**src/rtl/pc_sequencer_pkg.sv**
```systemverilog
// pc_sequencer_pkg: shared types and constants for the PC fetch sequencer.
//   AW            instruction address width
//   RESET_VECTOR  value the PC register itself resets to
//   addr_t        instruction address type
//   seq_state_e   sequencer FSM states
//   redirect_t    arbitrated redirect request {vld, target, misaligned}
package pc_sequencer_pkg;

    localparam int unsigned AW = 32;
    localparam logic [AW-1:0] RESET_VECTOR = '0;

    typedef logic [AW-1:0] addr_t;

    typedef enum logic [1:0] {
        SEQ_BOOT   = 2'd0,
        SEQ_FETCH  = 2'd1,
        SEQ_HALTED = 2'd2
    } seq_state_e;

    typedef struct packed {
        logic  vld;
        addr_t target;      // already word-aligned
        logic  misaligned;  // raw target had bit[1] set
    } redirect_t;

endpackage

```
**src/rtl/pc_sequencer_if.sv**
```systemverilog
// pc_sequencer_if: bundles the sequencer's hazard, EX/CSR, imem and PC-control
// signals.
//   master : the sequencer (consumes requests, drives PC control and flushes)
//   slave  : the surrounding pipeline / PC / imem
interface pc_sequencer_if;
    import pc_sequencer_pkg::*;

    logic  stall_i;
    logic  br_taken_i;
    addr_t br_target_i;
    logic  trap_i;
    addr_t trap_vector_i;
    logic  mret_i;
    addr_t mepc_i;
    logic  halt_i;
    logic  imem_ack_i;
    logic  imem_req_o;
    logic  pc_wr_enable_o;
    logic  pc_jump_enable_o;
    addr_t pc_jump_addr_o;
    logic  flush_if_o;
    logic  flush_id_o;
    logic  misalign_o;
    logic  halted_o;

    modport master (
        input  stall_i, br_taken_i, br_target_i, trap_i, trap_vector_i,
               mret_i, mepc_i, halt_i, imem_ack_i,
        output imem_req_o, pc_wr_enable_o, pc_jump_enable_o, pc_jump_addr_o,
               flush_if_o, flush_id_o, misalign_o, halted_o
    );

    modport slave (
        output stall_i, br_taken_i, br_target_i, trap_i, trap_vector_i,
               mret_i, mepc_i, halt_i, imem_ack_i,
        input  imem_req_o, pc_wr_enable_o, pc_jump_enable_o, pc_jump_addr_o,
               flush_if_o, flush_id_o, misalign_o, halted_o
    );

endinterface

```
**src/rtl/pc_sequencer_arbiter.sv**
```systemverilog
// redirect_arbiter: combinational fixed-priority select of redirect sources,
// trap > mret > taken branch.
//   trap/trap_vector, mret/mepc, br_taken/br_target : raw requests
//   redirect : {vld, word-aligned target, misaligned (raw bit[1])}
module redirect_arbiter
    import pc_sequencer_pkg::*;
(
    input  logic      trap,
    input  addr_t     trap_vector,
    input  logic      mret,
    input  addr_t     mepc,
    input  logic      br_taken,
    input  addr_t     br_target,
    output redirect_t redirect
);

    addr_t sel;
    logic  unused_sel_bit0;

    always_comb begin
        sel = '0;
        if (trap) begin
            sel = trap_vector;
        end else if (mret) begin
            sel = mepc;
        end else if (br_taken) begin
            sel = br_target;
        end
        redirect.vld        = trap | mret | br_taken;
        redirect.target     = {sel[AW-1:2], 2'b00};
        redirect.misaligned = redirect.vld & sel[1];
    end

    // Only bit[1] is diagnosed; bit[0] is dropped by the forced alignment.
    assign unused_sel_bit0 = sel[0];

endmodule

```
**src/rtl/pc_sequencer.sv**
```systemverilog
// pc_sequencer: fetch-side PC controller. Sequences PC writes against the
// imem handshake and hazard stalls, arbitrates trap/mret/branch redirects,
// holds a single pending redirect while the PC cannot advance, and issues
// pipeline flushes.
//   clk  : clock
//   rst  : asynchronous, active-low reset
//   bus  : pc_sequencer_if.master (requests in, PC control / flush out)
module pc_sequencer
    import pc_sequencer_pkg::*;
(
    input  logic           clk,
    input  logic           rst,
    pc_sequencer_if.master bus
);

    seq_state_e state, state_next;
    logic       pending_vld, pending_vld_next;
    addr_t      pending_addr, pending_addr_next;
    logic       misalign_q, misalign_next;

    redirect_t  raw;
    logic       advance;
    logic       eff_vld;
    addr_t      eff_target;

    redirect_arbiter u_arbiter (
        .trap        (bus.trap_i),
        .trap_vector (bus.trap_vector_i),
        .mret        (bus.mret_i),
        .mepc        (bus.mepc_i),
        .br_taken    (bus.br_taken_i),
        .br_target   (bus.br_target_i),
        .redirect    (raw)
    );

    assign advance    = bus.imem_ack_i & ~bus.stall_i;
    // A fresh request always beats whatever is parked in the pending slot.
    assign eff_vld    = raw.vld | pending_vld;
    assign eff_target = raw.vld ? raw.target : pending_addr;

    always_ff @(posedge clk or negedge rst) begin
        if (!rst) begin
            state        <= SEQ_BOOT;
            pending_vld  <= 1'b0;
            pending_addr <= '0;
            misalign_q   <= 1'b0;
        end else begin
            state        <= state_next;
            pending_vld  <= pending_vld_next;
            pending_addr <= pending_addr_next;
            misalign_q   <= misalign_next;
        end
    end

    always_comb begin
        state_next           = state;
        pending_vld_next     = pending_vld;
        pending_addr_next    = pending_addr;
        misalign_next        = 1'b0;
        bus.imem_req_o       = 1'b0;
        bus.pc_wr_enable_o   = 1'b0;
        bus.pc_jump_enable_o = 1'b0;
        bus.pc_jump_addr_o   = '0;
        bus.flush_if_o       = 1'b0;
        bus.flush_id_o       = 1'b0;

        unique case (state)
            SEQ_BOOT: begin
                state_next = SEQ_FETCH;
            end

            SEQ_FETCH: begin
                bus.imem_req_o = 1'b1;
                bus.flush_if_o = eff_vld;
                bus.flush_id_o = raw.vld;
                misalign_next  = raw.misaligned;
                if (advance) begin
                    bus.pc_wr_enable_o = 1'b1;
                    if (eff_vld) begin
                        // Redirect (same-cycle or pending) is consumed; a
                        // concurrent halt request is dropped.
                        bus.pc_jump_enable_o = 1'b1;
                        bus.pc_jump_addr_o   = eff_target;
                        pending_vld_next     = 1'b0;
                    end else if (bus.halt_i) begin
                        state_next = SEQ_HALTED;
                    end
                end else if (raw.vld) begin
                    pending_vld_next  = 1'b1;
                    pending_addr_next = raw.target;
                end
            end

            SEQ_HALTED: begin
                // Only a trap wakes the core; it bypasses the imem handshake.
                if (bus.trap_i) begin
                    bus.pc_wr_enable_o   = 1'b1;
                    bus.pc_jump_enable_o = 1'b1;
                    bus.pc_jump_addr_o   = raw.target;
                    bus.flush_if_o       = 1'b1;
                    bus.flush_id_o       = 1'b1;
                    misalign_next        = raw.misaligned;
                    state_next           = SEQ_FETCH;
                end
            end

            default: begin
                state_next = SEQ_BOOT;
            end
        endcase
    end

    assign bus.misalign_o = misalign_q;
    assign bus.halted_o   = (state == SEQ_HALTED);

endmodule

```
**src/flat_wrapper.sv**
```systemverilog
// flat-port wrapper written by rule: the top's interface ports become plain ports
module pc_sequencer_flat import pc_sequencer_pkg::*;
  (clk, rst, bus_stall_i, bus_br_taken_i, bus_br_target_i, bus_trap_i, bus_trap_vector_i, bus_mret_i, bus_mepc_i, bus_halt_i, bus_imem_ack_i, bus_imem_req_o, bus_pc_wr_enable_o, bus_pc_jump_enable_o, bus_pc_jump_addr_o, bus_flush_if_o, bus_flush_id_o, bus_misalign_o, bus_halted_o);
  pc_sequencer_if bus_i ();
  input  logic clk;
  input  logic rst;
  input wire logic [$bits(bus_i.stall_i)-1:0] bus_stall_i;
  input wire logic [$bits(bus_i.br_taken_i)-1:0] bus_br_taken_i;
  input wire logic [$bits(bus_i.br_target_i)-1:0] bus_br_target_i;
  input wire logic [$bits(bus_i.trap_i)-1:0] bus_trap_i;
  input wire logic [$bits(bus_i.trap_vector_i)-1:0] bus_trap_vector_i;
  input wire logic [$bits(bus_i.mret_i)-1:0] bus_mret_i;
  input wire logic [$bits(bus_i.mepc_i)-1:0] bus_mepc_i;
  input wire logic [$bits(bus_i.halt_i)-1:0] bus_halt_i;
  input wire logic [$bits(bus_i.imem_ack_i)-1:0] bus_imem_ack_i;
  output wire logic [$bits(bus_i.imem_req_o)-1:0] bus_imem_req_o;
  output wire logic [$bits(bus_i.pc_wr_enable_o)-1:0] bus_pc_wr_enable_o;
  output wire logic [$bits(bus_i.pc_jump_enable_o)-1:0] bus_pc_jump_enable_o;
  output wire logic [$bits(bus_i.pc_jump_addr_o)-1:0] bus_pc_jump_addr_o;
  output wire logic [$bits(bus_i.flush_if_o)-1:0] bus_flush_if_o;
  output wire logic [$bits(bus_i.flush_id_o)-1:0] bus_flush_id_o;
  output wire logic [$bits(bus_i.misalign_o)-1:0] bus_misalign_o;
  output wire logic [$bits(bus_i.halted_o)-1:0] bus_halted_o;
  assign bus_i.stall_i = bus_stall_i;
  assign bus_i.br_taken_i = bus_br_taken_i;
  assign bus_i.br_target_i = bus_br_target_i;
  assign bus_i.trap_i = bus_trap_i;
  assign bus_i.trap_vector_i = bus_trap_vector_i;
  assign bus_i.mret_i = bus_mret_i;
  assign bus_i.mepc_i = bus_mepc_i;
  assign bus_i.halt_i = bus_halt_i;
  assign bus_i.imem_ack_i = bus_imem_ack_i;
  assign bus_imem_req_o = bus_i.imem_req_o;
  assign bus_pc_wr_enable_o = bus_i.pc_wr_enable_o;
  assign bus_pc_jump_enable_o = bus_i.pc_jump_enable_o;
  assign bus_pc_jump_addr_o = bus_i.pc_jump_addr_o;
  assign bus_flush_if_o = bus_i.flush_if_o;
  assign bus_flush_id_o = bus_i.flush_id_o;
  assign bus_misalign_o = bus_i.misalign_o;
  assign bus_halted_o = bus_i.halted_o;
  pc_sequencer u_core (.clk(clk), .rst(rst), .bus(bus_i));
endmodule
```
**config.mk**
```make
export PLATFORM = ihp-sg13g2
export DESIGN_NAME = pc_sequencer_flat
export DESIGN_NICKNAME = d
export VERILOG_FILES = /design/src/rtl/pc_sequencer_pkg.sv /design/src/rtl/pc_sequencer_if.sv /design/src/rtl/pc_sequencer_arbiter.sv /design/src/rtl/pc_sequencer.sv /design/src/flat_wrapper.sv
export SDC_FILE = /design/constraint.sdc
export NUM_CORES = 1
export LEC_CHECK = 0
export ABC_AREA = 1
export BUFFER_PORTS_ARGS = -buffer_cell sg13g2_buf_2
export CAP_MARGIN = 20
export CORE_MARGIN = 18
export CORE_UTILIZATION = 30
export DETAILED_ROUTE_END_ITERATION = 7
export SYNTH_ARGS = -nofsm -noshare
export SYNTH_HDL_FRONTEND = slang
export SYNTH_SLANG_ARGS = --single-unit
```
**constraint.sdc**
```tcl
create_clock -name clk -period 1 [get_ports clk]
set_clock_uncertainty 0.2 [all_clocks]
set_input_delay 0 -clock clk [delete_from_list [all_inputs] [get_ports clk]]
set_output_delay 0 -clock clk [all_outputs]
set_load 0.1 [all_outputs]
```
=== After elaboration in Yosys (flattened, before gate mapping) ===
Cells that the tools add are included.

* Mux-type cells: 27
* Reductions and logical operators: 5
* Equal/unequal tests: 7
* Bitwise logic cells: 7

{| class="wikitable"
|+ Operators by type and width
! kind !! number
|-
| 2-to-1 mux 32 bit || 7
|-
| one-hot mux 32 bit (2 select lines) || 1
|-
| one-hot mux 1 bit (2 select lines) || 5
|-
| 2-to-1 mux 1 bit || 9
|-
| 2-to-1 mux 2 bit || 4
|-
| != test 2 bit (second input constant) || 4
|-
| one-hot mux 2 bit (3 select lines) || 1
|-
| AND reduction 4 bit || 1
|-
| OR 1 bit || 3
|-
| AND reduction 3 bit || 1
|-
| AND 1 bit || 2
|-
| == test 2 x 1 -> 1 bit (second input constant) || 1
|-
| == test 2 bit (second input constant) || 1
|-
| zero test 2 bit || 1
|-
| != test 2 x 1 -> 1 bit (second input constant) || 1
|-
| NOT 1 bit || 2
|-
| AND reduction 2 bit || 1
|-
| nonzero test 2 bit || 1
|}

* Flip-flop bits (word level): 36
* Output and inout bits: 39
* Logic and storage cells: 50

=== Longest topological paths before layout ===
Gate-level depths: netlist of run 1.

* Word-level depth: 7
* Mapped depth: 9

=== Modules after synthesis ===
From an unflattened synthesis of run 1, not the netlist that was laid out.

* Cell total of the unflattened synthesis: 495
* Area, all modules: 5849.6 µm²

{| class="wikitable"
|+ Modules (own cells, without submodules)
! module !! instances !! sequential area each (µm²) !! area an instance (µm²) !! cells each
|-
| pc_sequencer || 1 || 1763.6 || 4262.0 || 347
|-
| redirect_arbiter || 1 || 0.0 || 1587.6 || 148
|}

=== Worst setup path before layout of run 1 ===
OpenSTA, ideal clock, no wires.

* Kind: register to output
* Start point: register u_core.state[0]
* End point: output port bus_pc_jump_addr_o[0]
* Buffers on the path: 0
* Slack: -1059 ps
* Stages on the path, launching flop included: 7
* Data arrival time: 1859 ps
* Required time: 800 ps
* Cell sequence: dfrbpq_1 -> inv_4 -> nor2_2 -> nand2_2 -> inv_1 -> nand2_1 -> nor3_1

* Cells in the longest elaborated chain, start to end: 2
* Elaborated cells on any way between the ends: 3
* Those cells by class: eq/ne (2); mux (1)

{| class="wikitable"
|+ RTL lines
! what !! line !! source
|-
| from (decl) || pc_sequencer.sv:16 || <nowiki>seq_state_e state, state_next;</nowiki>
|-
| from (signal assigned) || pc_sequencer.sv:48 || <nowiki>state <= state_next;</nowiki>
|-
| == test 2 bit / == test 2 x 1 -> 1 bit (equally long branches) || pc_sequencer.sv:67 || <nowiki>unique case (state)</nowiki>
|-
| one-hot mux 32 bit (2 select lines) (*) || pc_sequencer.sv:67 ||
|-
| to (decl) || flat_wrapper.sv:19 || <nowiki>output wire logic [$bits(bus_i.pc_jump_addr_o)-1:0] bus_pc_jump_addr_o;</nowiki>
|}

Mark *: on every way between the ends. The rest lies on a longest branch, timed or not.

=== Worst setup path in the final report of run 1 ===
* Start point: register u_core.state[0]
* End point: output port bus_pc_jump_addr_o[29]

The elaborated chain is that of the path after synthesis.

==> results of run 1 <==
-- worst max-delay path: stages (launching register included) --
cell,delay (ns)
dfrbpq_2,0.20
inv_4,0.03
nor2_2,0.07
nand2_2,0.07
nor2_2,0.10
buf_1,0.13
buf_8,0.09
nand2_2,0.05
nand2_2,0.07
buf_16,0.10
-- layer usage --
layer   track usage, %  share of wire [%]  vias to the layer above
Metal1               -                  -                     2155
Metal2            19.5                 54                     1844
Metal3            12.7                 43                       95
Metal4           0.146                2.7                        0
Metal5               0                  0                        -
-- through the flow --
stage / std cells / util (%) / TNS, ns
2_1_floorplan: 542 / - / -29.16
3_3_place_gp: 749 / 50.0 / -4.77
3_5_place_dp: 749 / 50.0 / -6.59
4_1_cts: 780 / 52.8 / -12.19
5_1_grt: 786 / 54.5 / -21.25
6_report: 786 / 54.5 / -15.97
-- power by group through the flow --
| stage | Clock [mW] | Sequential [mW] | Combinational [mW] |
|---|---|---|---|
| CTS | 1.14 | 2.16 | 1.34 |
| finish | 1.12 | 2.16 | 1.41 |
| global placement | 0 | 2.17 | 1.28 |
| detailed placement | 0 | 2.18 | 1.30 |
| floorplan | 0 | 2.17 | 0.678 |
| global route | 1.22 | 2.17 | 1.50 |
-- cells by family (layout without fill, tap and decap cells) --
group                  after synthesis  count (layout)  share of synthesized area [%]
AOI/OAI and AO/OA                   36              36                           5.65
buffers and inverters               76             320                           11.1
DFF                                 36              36                           30.0
and+or+nand+nor                    394             394                           53.3
-- sequential cells by signal, indices dropped and copies added (netlist names) --
name,flops
u_core.bus.misalign_o,1
u_core.pending_addr,32
u_core.pending_vld,1
u_core.state,2
-- cells in the final DEF (no fill, tap or decap) --
master,instances
dfrbpq_2,1
nor2_2,5
a21oi_1,30
inv_4,1
buf_1,55
buf_16,44
nor3_2,3
nand2_2,118
nor2b_1,2
inv_1,42
nand3_1,33
nand2_1,227
buf_2,126
inv_2,2
nor2_1,3
inv_16,1
o21ai_1,2
dfrbpq_1,35
buf_8,33
a21oi_2,3
nand4_1,1
a221oi_1,1
dlygate4sd3_1,5
buf_4,11
nor3_1,2
-- cell type report --
| cell class | instances | area, um2 | area share, % |
|---|---|---|---|
| multi-input cells | 430 | 3750 | 36.2 |
| clock inverters | 4 | 21.8 | 0.210 |
| flip-flops and latches | 36 | 1770 | 17.0 |
| inverters | 42 | 267 | 2.57 |
| clock buffers | 12 | 234 | 2.26 |
| repair buffers | 262 | 4320 | 41.7 |
-- what timing repair did --
action / in CTS / in global routing
endpoints found under the hold margin: 29 / 0
setup endpoints to repair: 74 / 74
hold buffers: 5 / 0
resized for setup: 22 / 48
setup buffers: 11 / 8
pin swaps: 5 / 5
-- final timing paths --
path | cells past startpoint | endpoint | slack [ns] | from
max in group asynchronous | 3 | u_core.pending_addr[27] | 0.05 | rst
hold / removal | 7 | u_core.pending_addr[19] | -0.007 | bus_trap_vector_i[19]
setup reg to reg | 11 | u_core.pending_addr[2] | -0.24 | u_core.state[0]
min in group asynchronous | 2 | u_core.pending_addr[0] | 0.25 | rst
hold reg to reg | 2 | u_core.pending_addr[1] | 0.09 | u_core.pending_addr[1]
setup / recovery | 9 | bus_pc_jump_addr_o[29] | -0.26 | u_core.state[0]
==> impl_metrics.ini, run 1 <==
[clock_tree]
cts_root_buf = buf_8
cts_sinks = 36
cts_max_level = 3
cts_tree = done
clock_path_buffers = 2
numCtsBuffers = 9
clk_pin_slew_ns = 0.03
clk_latency_ns = 0.17

[route]
wl_metal3_mm = 7.92
vias = 4094
route.detailed.drc = 0
dr_wl_metal4_um = 506
wl_mm = 18.5
wl_per_cell_um = 23.5
drt_iter0_drc = 181
wl_metal2_mm = 10.1
avgViaCountPerCell = 5.21
postRouteAntennaNets = 0
drt_first_pass_iters = 6

[finish]
drive_gt1_share_pct = 44.3
antennaDiodeCount = 0
area_growth_syn_to_layout_pct = 76.2
stdcell_area_um2 = 10400
fillCellCount = 1104
layout.nets = 885

[die]
die_h_um = 176
nWellTaps = 0
ios = 143
fp-row-count = 36
die_area_um2 = 31000
core_area_um2 = 19000
die_x_um = 176
start_util_pct = 30.9

[timing]
hold_viol_final = 4
hold_slack_ns = -0.00706
setup_viol = 73
worstMarginPinSlew_ns = 0.225
period_needed_ns = 1.26
fanout_violations = 0
layout_setup_ws_ns = -0.264
max_freq_ghz = 0.791
min_period_over_period_pct = 126
drv_slew = 0
slew_headroom_pct = 91.0
rsz0062_at_grt = true

[placement]
io_buffers = 139
place.gp.congestion = 0.559
dp_hpwl_mm = 15.2
dpl_cell_area_um2 = 9490
dpl_worst_slack_ns = -0.125

[logic_synthesis]
synth_cell_type_count = 20
yosys.area.top_type = nand2_1
syn_inst = 542
ys.flop_type = dfrbpq_1
synth_top_area_share_pct = 36.8
synthesis.area_um2 = 5880
syn_area_per_cell_um2 = 10.8
yosys-top-cells-area = nand2_1, dfrbpq_1, nand2_2, a21oi_1, nand3_1
synthMostInstantiatedCell = nand2_1
yosys-top-cells-count = nand2_1, nand2_2, inv_1
synth_nets = 646
ys_ff_latch = 36
yosys_warnings = 1
yosysSeqAreaShare_pct = 30.0

[pwr]
swShare_pct = 25.8
peakVddDrop_mv = 12.6
p_comb_share_pct = 30.0
power.net_switching_mw = 1.21
total_power_mw = 4.69
p_leak_nw = 655
p_clk_share_pct = 23.9
cellPowerDensity_nw_per_um2 = 453
p_int_mw = 3.48
power_frac_seq_pct = 46.1

[min_path]
hold_path_class = input pin to flop

[critical_path]
worstPathRequired_ns = 0.80
worst_setup_path_end_kind = primary output
critPathKind = flop to primary output
critPathArrivalTime_ns = 1.06
path_max_fanout = 5
cp-start-kind = flop

[run_status]
status = finished, violations left
violations = hold timing, setup timing

[global_routing]
grtUsageTotal_pct = 7.88
grt_pass1_vias = 4278
antenna_found_initial = 0
grt_max_degree = 9
grt_pass1_wl_mm = 27.9
overflow = 0

[flow_run]
drv_cap = 0
Power figures use the tool's default switching activity.
==> run 2, diff against run 1 <==
--- a/config.mk
+++ b/config.mk
@@ -6,11 +6,12 @@
 export NUM_CORES = 1
 export LEC_CHECK = 0
 export ABC_AREA = 1
-export BUFFER_PORTS_ARGS = -buffer_cell sg13g2_buf_2
+export BUFFER_PORTS_ARGS = -buffer_cell sg13g2_buf_1
 export CAP_MARGIN = 20
 export CORE_MARGIN = 18
 export CORE_UTILIZATION = 30
 export DETAILED_ROUTE_END_ITERATION = 7
+export HOLD_SLACK_MARGIN = 0.05
 export SYNTH_ARGS = -nofsm -noshare
 export SYNTH_HDL_FRONTEND = slang
 export SYNTH_SLANG_ARGS = --single-unit
==> run 2 against run 1 <==
- the run still ends with hold timing, setup timing unresolved
- non-clock buffer count unchanged
- first-iteration DRC count decreased by 33%
- sequential share of layout area increased by 1.9 points
- critical path type unchanged
- worst setup slack improved by 0.028 ns
- wire length decreased by 10%
- fmax increased by 2.2%
- sequential power about the same
- worst hold slack got worse by 0.011 ns
- clock power about the same
- largest cell class is now multi-input gates
- critical path depth unchanged
- total power decreased by 3.7%
==> impl_metrics.ini, run 2 (same netlist as run 1, synthesis figures left out) <==
[placement]
io_buffers = 139
dpl_worst_slack_ns = -0.100
dp.cells = 749
dp_hpwl_mm = 13.8
dpl_cell_area_um2 = 8680
place.gp.congestion = 0.554

[clock_tree]
clock_path_buffers = 2
cts_max_level = 3
cts_sinks = 36
clk_latency_ns = 0.18
cts_hold_buf = 6
cts_root_buf = buf_8
numCtsBuffers = 9
cts_tree = done
clk_pin_slew_ns = 0.03

[critical_path]
path_max_fanout = 8
critPathArrivalTime_ns = 1.04
worst_setup_path_end_kind = primary output
worstPathRequired_ns = 0.80
cp-start-kind = flop
critPathKind = flop to primary output

[global_routing]
overflow = 0
grt_pass1_wl_mm = 25.5
antenna_found_initial = 0
grt_max_degree = 9
grtUsageTotal_pct = 7.19
grt_pass1_vias = 4157

[die]
die_h_um = 176
die_area_um2 = 31000
core_area_um2 = 19000
nWellTaps = 0
ios = 143
die_x_um = 176
fp-row-count = 36
start_util_pct = 30.9

[finish]
mostFrequentLayoutCells = nand2_1, buf_1, nand2_2, buf_8, inv_1
largest_reg_flops = 32
final_cells = 786
stdcell_area_um2 = 9340
antennaDiodeCount = 0
area_growth_syn_to_layout_pct = 58.7
layout.nets = 885
drive_gt1_share_pct = 28.0
final_common_cell = nand2_1
fillCellCount = 1228
largest_registers = u_core.pending_addr (32), u_core.state (2)
largest_register = u_core.pending_addr
final_util_pct = 49.1

[timing]
period_needed_ns = 1.24
fanout_violations = 0
min_period_over_period_pct = 124
max_freq_ghz = 0.809
rsz0062_at_grt = true
hold_slack_ns = -0.0177
setup_viol = 73
slew_headroom_pct = 91.2
worstMarginPinSlew_ns = 0.219
hold_viol_final = 16
layout_setup_ws_ns = -0.236
drv_slew = 0

[run_status]
violations = hold timing, setup timing
status = finished, violations left

[route]
drt_first_pass_iters = 4
route.detailed.drc = 0
wl_per_cell_um = 21.1
vias = 3829
avgViaCountPerCell = 4.87
wl_mm = 16.6
postRouteAntennaNets = 0
drt_iter0_drc = 122

[min_path]
hold_path_class = input pin to flop

[pwr]
peakVddDrop_mv = 12.1
cellPowerDensity_nw_per_um2 = 484
p_leak_nw = 675

[flow_run]
drv_cap = 0
run 2: worst max-delay path, stage by stage (launching register included):
cell	delay [ns]
dfrbpq_2	0.20
inv_4	0.03
nor2_2	0.07
nand2_2	0.06
nor2_2	0.10
buf_8	0.12
buf_16	0.08
nand2_2	0.05
nand2_2	0.04
buf_8	0.11
run 2: power by group:
part | switching (mW) | internal (mW) | total [mW]
clock | 0.435 | 0.706 | 1.14
combinational | 0.686 | 0.530 | 1.22
sequential | 0.0498 | 2.11 | 2.16
total | 1.17 | 3.34 | 4.52
run 2: area by class of cell:
cell class                 count  area [um2]  share of cell area [%]
multi-input combinational    430        3660                    39.2
clock inverter                 4        21.8                   0.233
timing repair buffer         262        3410                    36.5
inverter                      42         249                    2.66
sequential                    36        1770                    18.9
clock buffer                  12         234                    2.51
run 2: per-stage QoR:
stage / total power, mW / TNS (ns)
after floorplan: 2.85 / -29.16
after global placement: 3.33 / -4.10
after detailed placement: 3.34 / -4.67
after CTS: 4.52 / -12.01
after global routing: 4.71 / -16.18
final: 4.52 / -11.49
run 2: path summary, 6_finish.rpt:
check | start | to | slack (ns) | depth (start not counted)
max | u_core.state[0] | bus_pc_jump_addr_o[11] | -0.24 | 9
min | bus_trap_vector_i[30] | u_core.pending_addr[30] | -0.02 | 7
max reg2reg | u_core.state[0] | u_core.pending_addr[7] | -0.13 | 9
min reg2reg | u_core.pending_addr[11] | u_core.pending_addr[11] | 0.09 | 2
max in group asynchronous | rst | u_core.pending_vld | 0.07 | 3
min in group asynchronous | rst | u_core.pending_addr[7] | 0.25 | 1
run 2: what timing repair did:
action	4_1_cts	5_1_grt
hold endpoints to repair	41	28
setup endpoints to repair	72	85
setup buffers	9	8
pin swaps	3	4
gates resized for setup	10	18
run 2: routing by layer:
layer / GRT usage (%) / wire, um
Metal2: 16.6 / 8600
Metal3: 12.6 / 7890
Metal4: 0 / 115
Metal5: 0 / 0
